[src/rtl/controlador_maquina.sv]
// controlador_maquina: digit sequencer and A/B arbiter in front of maquina, with failed-attempt lockout.
// Optional macro PRIORIDADE_FIXA_EN: A always beats B (fixed priority) instead of round-robin.
module controlador_maquina #(
   parameter int HOLD        = 2,
   parameter int GAP         = 1,
   parameter int DIGITOS     = 4,
   parameter int MAX_FALHAS  = 3,
   parameter int LOCK_CYCLES = 20
) (
   input  logic                              clk,
   input  logic                              reset,
   input  logic                              req_a,
   input  logic [4:1]                        num_a,
   output logic                              ack_a,
   input  logic                              req_b,
   input  logic [4:1]                        num_b,
   output logic                              ack_b,
   input  logic                              led_in,
   output logic                              insere,
   output logic [4:1]                        numero,
   output logic                              ocupado,
   output logic                              acerto,
   output logic                              bloqueado,
   output logic [$clog2(MAX_FALHAS+1)-1:0]   falhas
);
   localparam int FW   = $clog2(MAX_FALHAS + 1);
   localparam int CW   = $clog2(DIGITOS + 1);
   localparam int TMAX = HOLD > GAP ? (HOLD > LOCK_CYCLES ? HOLD : LOCK_CYCLES)
                                    : (GAP > LOCK_CYCLES ? GAP : LOCK_CYCLES);
   localparam int TW   = $clog2(TMAX + 1);

   typedef enum logic [2:0] {OCIOSO, INSERE, PAUSA, VERIFICA, BLOQUEIO} state_t;

   state_t        state;
   logic [TW-1:0] t;
   logic [CW-1:0] cnt;
   logic          pick_b;

`ifdef PRIORIDADE_FIXA_EN
   assign pick_b = req_b & ~req_a;
`else
   logic ptr;
   // ptr=1 means B wins the next tie
   assign pick_b = req_b & (~req_a | ptr);
`endif

   always_ff @(posedge clk or posedge reset)
      if (reset) begin
         state     <= OCIOSO;
         t         <= '0;
         cnt       <= '0;
         insere    <= 1'b0;
         numero    <= '0;
         ack_a     <= 1'b0;
         ack_b     <= 1'b0;
         ocupado   <= 1'b0;
         acerto    <= 1'b0;
         bloqueado <= 1'b0;
         falhas    <= '0;
`ifndef PRIORIDADE_FIXA_EN
         ptr       <= 1'b0;
`endif
      end else begin
         ack_a  <= 1'b0;
         ack_b  <= 1'b0;
         acerto <= 1'b0;
         case (state)
            OCIOSO:
               if (req_a | req_b) begin
                  ack_a   <= ~pick_b;
                  ack_b   <= pick_b;
                  numero  <= pick_b ? num_b : num_a;
                  insere  <= 1'b1;
                  ocupado <= 1'b1;
                  cnt     <= cnt + 1'b1;
                  t       <= '0;
                  state   <= INSERE;
`ifndef PRIORIDADE_FIXA_EN
                  ptr     <= ~pick_b;
`endif
               end
            INSERE:
               if (t == TW'(HOLD - 1)) begin
                  insere <= 1'b0;
                  t      <= '0;
                  state  <= PAUSA;
               end else
                  t <= t + 1'b1;
            PAUSA:
               if (t == TW'(GAP - 1)) begin
                  t       <= '0;
                  ocupado <= int'(cnt) == DIGITOS;
                  state   <= int'(cnt) == DIGITOS ? VERIFICA : OCIOSO;
               end else
                  t <= t + 1'b1;
            VERIFICA: begin
               cnt <= '0;
               t   <= '0;
               if (led_in) begin
                  acerto  <= 1'b1;
                  falhas  <= '0;
                  ocupado <= 1'b0;
                  state   <= OCIOSO;
               end else if (int'(falhas) + 1 < MAX_FALHAS) begin
                  falhas  <= falhas + 1'b1;
                  ocupado <= 1'b0;
                  state   <= OCIOSO;
               end else begin
                  falhas    <= FW'(MAX_FALHAS);
                  bloqueado <= 1'b1;
                  state     <= BLOQUEIO;
               end
            end
            BLOQUEIO:
               if (t == TW'(LOCK_CYCLES - 1)) begin
                  bloqueado <= 1'b0;
                  falhas    <= '0;
                  ocupado   <= 1'b0;
                  t         <= '0;
                  state     <= OCIOSO;
               end else
                  t <= t + 1'b1;
            default: state <= OCIOSO;
         endcase
      end
endmodule
[config.mk]
export PLATFORM = ihp-sg13g2
export DESIGN_NAME = controlador_maquina
export DESIGN_NICKNAME = d
export VERILOG_FILES = /design/src/rtl/controlador_maquina.sv
export SDC_FILE = /design/constraint.sdc
export NUM_CORES = 1
export LEC_CHECK = 0
export ABC_CLOCK_PERIOD_IN_PS = 2000
export BUFFER_PORTS_ARGS = -buffer_cell sg13g2_buf_2
export CAP_MARGIN = 20
export CORE_UTILIZATION = 25
export DETAILED_ROUTE_END_ITERATION = 6
export MAX_ROUTING_LAYER = Metal4
export PLACE_DENSITY = 0.43
export SETUP_SLACK_MARGIN = 0.1
export SLEW_MARGIN = 10
export SYNTH_ARGS = -nofsm -noshare
export SYNTH_HDL_FRONTEND = slang
export SYNTH_SLANG_ARGS = --single-unit
[constraint.sdc]
create_clock -name clk -period 2 [get_ports clk]
set_input_delay 0.2 -clock clk [delete_from_list [all_inputs] [get_ports clk]]
set_output_delay 0.2 -clock clk [all_outputs]
set_load 0.005 [all_outputs]
# ---- Word-level counts from Yosys, hierarchy flattened
# Cells that the tools add are included.
dict set report word_totals {
  register_bits 24
  latchBits 0
  ramBits 0
  romBits 0
  input_bits 13
  out_inout_bits 12
  word_cells 88
  mem_count 0
}
dict set report op_classes {
  n_addsub 4
  n_mul 0
  div 0
  order_cmp 1
  eq_ne 14
  shifts 0
  n_mux 37
  bitwise 5
  reduce_logical 15
}
# operator count
set ops {}
lappend ops {{$pmux 5 s5} 1}
lappend ops {{$mux 3} 7}
lappend ops {{$mux 5} 4}
lappend ops {{$pmux 3 s5} 1}
lappend ops {{$mux 1} 14}
lappend ops {{$ne 2x2->1 const B} 6}
lappend ops {{$mux 2} 4}
lappend ops {{$reduce_and 2->1} 4}
lappend ops {{$reduce_and 4->1} 2}
lappend ops {{$eq 3x2->1 const B} 2}
lappend ops {{$eq 3x3->1 const B} 2}
lappend ops {{$pmux 3 s2} 1}
lappend ops {{$reduce_bool 2->1} 3}
lappend ops {{$add 5x1->5 const B} 1}
lappend ops {{$eq 5x1->1 const B} 1}
lappend ops {{$eq 5x5->1 const B} 1}
lappend ops {{$logic_not 5->1} 1}
lappend ops {{$reduce_and 5->1} 1}
lappend ops {{$reduce_bool 5->1} 1}
lappend ops {{$mux 4} 1}
lappend ops {{$pmux 1 s2} 2}
lappend ops {{$pmux 1 s4} 1}
lappend ops {{$pmux 2 s2} 1}
lappend ops {{$reduce_bool 4->1} 1}
lappend ops {{11 further kinds} 13}

# ---- Logic depth before layout (Yosys ltp)
# Gate-level depths: netlist (run 1).
dict set report depth {
  word_depth 6
  mapped_depth 6
  ltp_nobuf 4
}

# ---- Worst setup path after synthesis (run 1)
# OpenSTA, ideal clock, no wires.
dict set report synth_timing {
  kind {input -> register}
  start {input port req_a}
  end {register t[3]}
  arrival_time_ns 0.798
  slack_ns 1.064
  stages 5
  path_buffers 1
  path_cell_list {or2_1 buf_4 nor4_2 o21ai_1 a221oi_1}
}
dict set report synth_via {
  elab_chain_len 3
}
# element line
set synth_lines {}
lappend synth_lines {{start, declared} 12} ;# input logic req_a,
lappend synth_lines {{$or 1x1->1} 69} ;# if (req_a | req_b) begin
lappend synth_lines {{$ne 2x2->1 (no line)} --}
lappend synth_lines {{$reduce_and 2->1 (no line)} --}
lappend synth_lines {{end signal, assigned} 88} ;# t <= t + 1'b1;
lappend synth_lines {{end signal, assigned} 95} ;# t <= t + 1'b1;
lappend synth_lines {{end signal, assigned} 122} ;# t <= t + 1'b1;
lappend synth_lines {{end, declared} 35} ;# logic [TW-1:0] t;
# No other way between the ends.
# A chain may end at the register's enable or synchronous reset.

# ---- Worst setup path in the final report (run 1)
dict set report layout_timing {
  start {register state[1]}
  end {register numero[3] in the netlist's numbering}
}
dict set report layout_via {
  elab_chain_len 2
}
# element line
set layout_lines {}
lappend layout_lines {{start, declared} 34} ;# state_t state;
lappend layout_lines {{start signal, assigned} 93} ;# state <= int'(cnt) == DIGITOS ? VERIFICA : OCIOSO;
lappend layout_lines {{$logic_not 3->1} 67} ;# case (state)
lappend layout_lines {{$reduce_and 2->1 (no line)} --}
lappend layout_lines {{end signal, assigned} 72} ;# numero <= pick_b ? num_b : num_a;
lappend layout_lines {{end, declared} 20} ;# output logic [4:1] numero,
# No other way between the ends.

==> results.yml, run 1 <==
global_routing:
  global_route.peak_usage_layer: "Metal2"
  use_metal2: 0.08996
  metal4_usage: 0.002086
  overflow: 0
  grt_max_degree: 9
  grt_util_metal3: 0.05874
  antenna_found_initial: 0
  grt_pass1_vias: 1223
  grt_pass1_wl_mm: 7.444
  gr-usage-all-layers: 0.05106
die:
  core_um2: 9344
  taps: 0
  io_pins: 25
  dieArea_um2: 18060
  initial_utilization: 0.2643
  die_x_um: 134.4
  rows: 25
  die_h_um: 134.4
drt:
  wl_mm: 4.707
  ant_nets: 0
  drc: 0
  drtIter0Drc: 88
  vias_per_cell: 6.533
  num_vias: 1189
  wire_per_inst_um: 25.86
  first_pass_iters: 4
logic_synthesis:
  seq_area_frac_synth: 0.4762
  synthesis.area_um2: 2469
  yosysUniqueCellTypes: 28
  synth_cells: 151
  synth_warnings: 1
  syn_nets: 164
  synth-seq-cells: 24
  syn_avg_cell_area_um2: 16.35
place:
  dp_hpwl_mm: 3.752
  routabilityCongestion: 0.5333
  pre_cts_ws_ns: 0.7696
  portBuffers: 24
  place_inst: 177
final_layout:
  utilization: 0.2928
  layout-drive-gt1-share: 0.1758
  layout_common_cells: "dfrbpq_1 (24), buf_2 (24), o21ai_1 (21)"
  fin_nets: 197
  num_antenna_cells: 0
  syn_to_final_growth_pct: 10.80
  fin_cells: 182
worst_setup_path:
  path_buf_inv: 2
  path_class: "flop to flop"
  crit_arrival_ns: 1.31
  max_stage_delay_ns: 0.22
  cp_common_cell: "buf_1"
  path_cells: "buf_1 > nor3_2 > and2_1 > buf_1 > mux2_1"
  timing.rr.end: "numero[3]"
  r2r_cells: 5
  worstSetupStartpoint: "state[1]"
  regToRegSetupSlack_ns: 0.76
  path_max_fanout: 8
  critical_path.endpoint_type: "flop"
  rr_startpoint: "state[1]"
  setup.worst_path.start_class: "flop"
  critical_path.top_delay_family: "simple AND/OR/NAND/NOR gates"
  cp.required_ns: 2.07
  slowest_stage: "dfrbpq_1"
run:
  drv_cap: 0
clock_tree:
  clockBufferDepth: 2
  cts-root-buf: "buf_4"
  cts_tree: "done"
  post-cts-setup-buffers: 0
  ctsHoldBuffers: 0
  cts_resized: 0
  htreeDepth: 2
  clk_pin_slew_worst_paths_ns: 0.05
  cts.sinks: 24
  clock_latency_ns: 0.19
  cts_buffers: 5
hold_path:
  min_from: "led_in"
  hold_class: "primary input to flop"
  min_to: "acerto"
  hold-path-cell-count: 3
timing:
  drv_slew: 0
  slew_headroom: 0.8439
  fin_skew_ns: 0.003229
  tightest_slew_ns: 0.3915
  postLayoutSetupSlackWorst_ns: 0.7604
  fin_crit_sh: 0.6198
  fin_crit_ns: 1.240
  final-hold-violation-count: 0
  fmax_ghz: 0.8067
  finalSetupViolations: 0
  tns_ns: 0
  rsz0062_at_grt: "false"
  drv_fanout: 0
power:
  finalPower_mw: 1.703
  pwr_density_cell_nw_per_um2: 622.6
  p_leak_nw: 422.5
  ir_worst_vdd_mv: 2.952
status:
  status: "completed"
## cell usage after synthesis
cell,n,area (um^2)
or2_1,2,18.14
nor3_2,1,16.33
o21ai_1,21,190.5
a21oi_1,6,54.43
nor2_1,13,94.35
nand3b_1,1,12.70
xor2_1,1,14.52
and2_1,6,54.43
and3_1,1,12.70
nand3_1,6,54.43
nor4_1,1,10.89
a22oi_1,7,75.94
or3_1,3,38.10
nor2b_1,5,45.36
a21o_1,1,12.70
buf_8,1,23.59
dfrbpq_1,24,1176
a221oi_1,4,58.06
buf_4,2,29.03
nand2_1,4,29.03
nand4_1,4,43.55
xnor2_1,1,14.52
buf_1,4,29.03
inv_1,10,54.43
mux2_1,9,163.3
nor4_2,2,43.55
nand2b_1,7,63.50
buf_2,4,36.29
## state kept, by name, summed over array words and instances (netlist names)
register   cells
insere         1
bloqueado      1
cnt            3
numero         4
ack_a          1
falhas         2
ack_b          1
state          3
acerto         1
ptr            1
ocupado        1
t              5
## worst max-delay path by stage
stage               depth (start not counted)        end  slack [ns]
finish                                      5  numero[3]        0.76
detailed placement                          5  numero[3]        0.77
floorplan                                   5       t[3]        1.06
CTS                                         5  numero[3]        0.75
global route                                6    ocupado        0.64
global placement                            5       t[3]        0.78
## power breakdown
group / internal, mW / total, mW / switching (mW)
clock: 0.0922 / 0.193 / 0.100
combinational: 0.265 / 0.573 / 0.308
sequential: 0.859 / 0.937 / 0.0781
total: 1.22 / 1.70 / 0.487
## per-layer routing
metal	wire [um]	vias to the layer above
Metal4	97	0
Metal1	-	612
Metal3	2076	16
Metal5	0	-
Metal2	2533	561
## final cells by class
| class | count | area [um^2] |
|---|---|---|
| clock buffer | 5 | 72.58 |
| sequential | 24 | 1176 |
| inverter | 10 | 54.43 |
| fill | 640 | 6608 |
| multi-input combinational | 106 | 1121 |
| timing repair buffer | 37 | 312.1 |
## worst min-delay path: stages
cell     delay (ns)
buf_2          0.07
nand3_1        0.06
inv_1          0.03
## logic make-up (layout without fill, tap and decap cells)
group,count (synthesis),count (layout),share of synthesized area
AND/OR/NAND/NOR,56,56,0.2175
multiplexers,9,9,0.06613
flip-flops,24,24,0.4762
XOR/XNOR,2,2,0.01176
AO/OA/AOI/OAI,39,39,0.1586
buffers and inverters,21,52,0.06981
## stage by stage
| stage | area [um^2] | hold WS [ns] |
|---|---|---|
| after CTS | 2736 | 0.1896 |
| final | 2736 | 0.1992 |
| after global routing | 2736 | 0.1951 |
| after detailed placement | 2664 | 0.2849 |
| after floorplan | 2469 | 0.2685 |
| after global placement | 2664 | 0.2825 |
(Power assumes the default switching activity.)
==> run 2, diff against run 1 <==
- ABC_AREA: unset -> 1
- ABC_CLOCK_PERIOD_IN_PS: 2000 -> 1000
- PLACE_DENSITY: 0.43 -> 0.45
- clock period: 2 -> 1 ns (I/O delays scaled with it)
==> results.yml, run 2 <==
logic_synthesis:
  yosysTopAreaCell: "dfrbpq_1"
  synth.most_common_cell: "nand2_1"
  synthesis.area_um2: 2272
  synth_cells: 155
  synth_top_flop_cell: "dfrbpq_1"
  synth_warnings: 1
  seq_area_frac_synth: 0.5176
  synth-seq-cells: 24
  syn_nets: 168
  synth_area_leaders: "dfrbpq_1 (52%), nand2_1 (12%), inv_1 (5.3%)"
  syn_avg_cell_area_um2: 14.66
  synth_common_cells: "nand2_1 (36), dfrbpq_1 (24), inv_1 (22)"
  yosysUniqueCellTypes: 17
  yosysTopAreaCellShare: 0.5176
timing:
  final-hold-violation-count: 0
  postLayoutSetupSlackWorst_ns: 0.1005
  fin_crit_sh: 0.8995
  drv_slew: 0
  fmax_ghz: 1.112
  fin_crit_ns: 0.8995
  finalSetupViolations: 0
  tightest_slew_ns: 0.2287
  tns_ns: 0
  slew_headroom: 0.9088
  fin_skew_ns: 0.003867
  drv_fanout: 0
  rsz0062_at_grt: "true"
clock_tree:
  clockBufferDepth: 2
  clock_latency_ns: 0.19
  cts-root-buf: "buf_4"
  cts_buffers: 5
  htreeDepth: 2
  cts_tree: "done"
  cts.sinks: 24
  clk_pin_slew_worst_paths_ns: 0.05
  ctsHoldBuffers: 0
place:
  portBuffers: 24
  routabilityCongestion: 0.6119
  dp_hpwl_mm: 3.281
  pre_cts_ws_ns: 0.03645
final_layout:
  syn_to_final_growth_pct: 22.76
  top_register: "t"
  multi_input_area_um2: 978.0
  reg_top3: "t: 5 flops, numero: 4 flops"
  n_fill_cell: 593
  fin_nets: 221
  seq_area_um2: 1188
  layout-drive-gt1-share: 0.3447
  layout_common_cells: "nand2_1 (35), buf_2 (30), inv_1 (21)"
  mostFrequentLayoutCell: "nand2_1"
  largest_reg_flops: 5
  num_antenna_cells: 0
drt:
  drtIter0Drc: 35
  ant_nets: 0
  num_vias: 1092
  wire_per_inst_um: 20.80
  vias_per_cell: 5.301
  drc: 0
  first_pass_iters: 4
  wl_mm: 4.285
worst_setup_path:
  path_max_fanout: 6
  max_stage_delay_ns: 0.21
  slowest_stage: "dfrbpq_2"
  path_cells: "nor2_2 > nand2_2 > nor2_2 > inv_4 > buf_4 > a21oi_1 > a22oi_1"
  crit_arrival_ns: 0.97
  worstSetupStartpoint: "state[2]"
  cp_common_cell: "nor2_2"
  setup.worst_path.start_class: "flop"
  path_buf_inv: 2
  critical_path.endpoint_type: "flop"
  rr_startpoint: "state[2]"
  path_class: "flop to flop"
  critical_path.top_delay_family: "simple AND/OR/NAND/NOR gates"
  cp.required_ns: 1.07
die:
  io_pins: 25
  die_h_um: 130.3
  rows: 24
  initial_utilization: 0.2635
  taps: 0
  dieArea_um2: 16980
  core_um2: 8622
  die_x_um: 130.3
power:
  p_leak_nw: 374.0
  pwr_density_cell_nw_per_um2: 1281
  ir_worst_vdd_mv: 6.552
global_routing:
  grt_pass1_vias: 1172
  overflow: 0
  grt_pass1_wl_mm: 6.609
  gr-usage-all-layers: 0.04899
  grt_max_degree: 9
  antenna_found_initial: 0
status:
  status: "completed"
run:
  drv_cap: 0
hold_path:
  min_from: "num_b[1]"
  hold_class: "primary input to flop"
[run 2: worst paths after layout]
kind	endpoint	slack, ns	depth (start not counted)
min in group asynchronous	cnt[2]	0.30	2
worst min register to register	insere	0.29	2
worst min-delay path	numero[1]	0.08	3
worst max-delay path	numero[2]	0.10	7
worst max register to register	numero[2]	0.10	7
max in group asynchronous	bloqueado	0.50	3
[run 2: repair_timing]
| action | 4_1_cts | 5_1_grt |
|---|---|---|
| endpoints found under the setup margin | 8 | 18 |
| resized for setup | 5 | 18 |
| setup buffers | 2 | 12 |
| endpoints found under the hold margin | 0 | 0 |
| pin swaps | 1 | 12 |
[run 2: layout make-up]
type	instances	area share
inverters	25	0.05270
clock buffers	5	0.02602
multi-input cells	105	0.3507
repair buffers	47	0.1444
flip-flops and latches	24	0.4262
[run 2: stage by stage]
stage,cells,power [mW],hold slack (ns),cell area (um^2),utilization
5_1_grt,206,3.827,0.06816,2789,0.3234
6_report,206,3.572,0.07737,2789,0.3234
3_3_place_gp,187,3.031,0.2796,2538,0.2944
4_1_cts,194,3.467,0.07101,2638,0.3060
2_1_floorplan,155,2.676,0.1970,2272,-
3_5_place_dp,187,3.018,0.2767,2538,0.2944
[run 2: layer usage]
metal | vias to the layer above | routed length, um | GRT usage
Metal4 | 0 | 21 | 0
Metal3 | 6 | 2236 | 0.06956
Metal2 | 480 | 2027 | 0.07043
Metal1 | 606 | - | -
Metal5 | - | 0 | -
[run 2: worst min-delay path: stages]
cell     delay [ns]
buf_2          0.06
nand2_1        0.03
a22oi_1        0.04
[run 2: logic make-up (layout without fill, tap and decap cells)]
family                 after synthesis  in the layout  synth area share
XOR/XNOR                             5              5           0.03195
AND/OR/NAND/NOR                     75             75            0.2732
AO/OA/AOI/OAI                       25             25            0.1046
buffers and inverters               26             77           0.07269
flip-flops                          24             24            0.5176
[run 2: where the power goes]
group / total, mW / switching [mW] / internal (mW)
logic: 1.22 / 0.665 / 0.559
registers: 1.95 / 0.143 / 1.81
clock network: 0.394 / 0.209 / 0.185
total: 3.57 / 1.02 / 2.55
==> run 3, diff against run 2 <==
- CORE_MARGIN: unset -> 22
==> results.yml, run 3 (same netlist as run 2, synthesis figures left out) <==
power:
  ir_worst_vdd_mv: 6.861
  finalPower_mw: 3.521
  pwr_density_cell_nw_per_um2: 1278
  p_leak_nw: 397.1
worst_setup_path:
  path_class: "flop to flop"
  critical_path.endpoint_type: "flop"
  cp.required_ns: 1.08
  path_max_fanout: 4
  setup.worst_path.start_class: "flop"
  crit_arrival_ns: 0.96
drt:
  drtIter0Drc: 29
  first_pass_iters: 4
  drc: 0
  ant_nets: 0
  wire_per_inst_um: 21.14
  num_vias: 1069
  wl_mm: 4.249
  vias_per_cell: 5.318
clock_tree:
  clock_latency_ns: 0.19
  cts_buffers: 5
  htreeDepth: 2
  cts.sinks: 24
  clockBufferDepth: 2
  cts-root-buf: "buf_4"
  clk_pin_slew_worst_paths_ns: 0.05
  cts_tree: "done"
  ctsHoldBuffers: 0
final_layout:
  layout_common_cells: "nand2_1 (35), buf_2 (28), inv_1 (21)"
  seq_area_um2: 1183
  syn_to_final_growth_pct: 21.25
  n_fill_cell: 627
  fin_nets: 216
  utilization: 0.3067
  layout-drive-gt1-share: 0.3284
  reg_top3: "t: 5 flops, numero: 4 flops"
  multi_input_area_um2: 979.8
  mostFrequentLayoutCell: "nand2_1"
  largest_reg_flops: 5
  top_register: "t"
  num_antenna_cells: 0
timing:
  slew_headroom: 0.9183
  finalSetupViolations: 0
  final-hold-violation-count: 0
  fin_crit_sh: 0.8752
  rsz0062_at_grt: "true"
  tightest_slew_ns: 0.2050
  postLayoutSetupSlackWorst_ns: 0.1248
  fmax_ghz: 1.143
  drv_fanout: 0
  tns_ns: 0
  hold_slack_ns: 0.07973
  fin_skew_ns: 0.003861
  drv_slew: 0
  fin_crit_ns: 0.8752
hold_path:
  hold_class: "primary input to flop"
global_routing:
  antenna_found_initial: 0
  grt_max_degree: 9
  grt_pass1_vias: 1137
  overflow: 0
  gr-usage-all-layers: 0.04313
  grt_pass1_wl_mm: 6.530
die:
  io_pins: 25
  taps: 0
  die_x_um: 139.3
  rows: 25
  core_um2: 8981
  dieArea_um2: 19410
  initial_utilization: 0.2529
  die_h_um: 139.3
status:
  status: "completed"
place:
  pre_cts_ws_ns: 0.03863
  dp_hpwl_mm: 3.340
  portBuffers: 24
  routabilityCongestion: 0.6625
run:
  drv_cap: 0
-- run 3: cell count changes in the layout (fill, tap and decap cells not counted), moves of 2 or more --
cell / before / now
dfrbpq_1: 17 / 20
buf_1: 16 / 13
dfrbpq_2: 7 / 4
nor2_2: 12 / 10
nor2_1: 8 / 10
buf_2: 30 / 28
-- run 3: critical path: stages (launching register included) --
cell	delay, ns
dfrbpq_2	0.22
inv_2	0.04
nand2_2	0.09
nor2_2	0.12
nand2_2	0.08
nor2b_2	0.10
nand2_1	0.04
nand2_1	0.04
nand2_1	0.03
-- run 3: power breakdown --
part | internal (mW) | total [mW] | switching [mW]
combinational | 0.537 | 1.19 | 0.648
sequential | 1.80 | 1.95 | 0.141
clock | 0.184 | 0.390 | 0.205
-- run 3: what timing repair did --
| item | 4_1_cts | 5_1_grt |
|---|---|---|
| endpoints found under the setup margin | 13 | 17 |
| pin swaps | 2 | 6 |
| setup buffers | 2 | 5 |
| resized for setup | 5 | 14 |
-- run 3: layer usage --
metal | wire length [um] | GRT usage | vias up
Metal1 | - | - | 600
Metal2 | 2016 | 0.06268 | 465
Metal3 | 2229 | 0.06083 | 4
Metal4 | 3 | 0 | 0
Metal5 | 0 | - | -
-- run 3: worst paths after layout --
kind                           start  slack, ns  depth (start not counted)         to
hold reg to reg            bloqueado       0.29                          2  bloqueado
setup / recovery            state[2]       0.12                          8    ocupado
min in group asynchronous      reset       0.27                          2   state[1]
hold / removal              num_b[3]       0.08                          3  numero[3]
setup reg to reg            state[2]       0.12                          8    ocupado
max in group asynchronous      reset       0.53                          3     insere
-- run 3: through the flow --
stage	area [um^2]	instances
6_report	2754	201
5_1_grt	2754	201
4_1_cts	2656	196
3_5_place_dp	2553	189
3_3_place_gp	2553	189
2_1_floorplan	2272	155
-- run 3: area by class of cell --
cell class,instances,share of cell area
inverter,25,0.05336
multi-input combinational,105,0.3557
timing repair buffer,42,0.1350
sequential,24,0.4295
clock buffer,5,0.02635
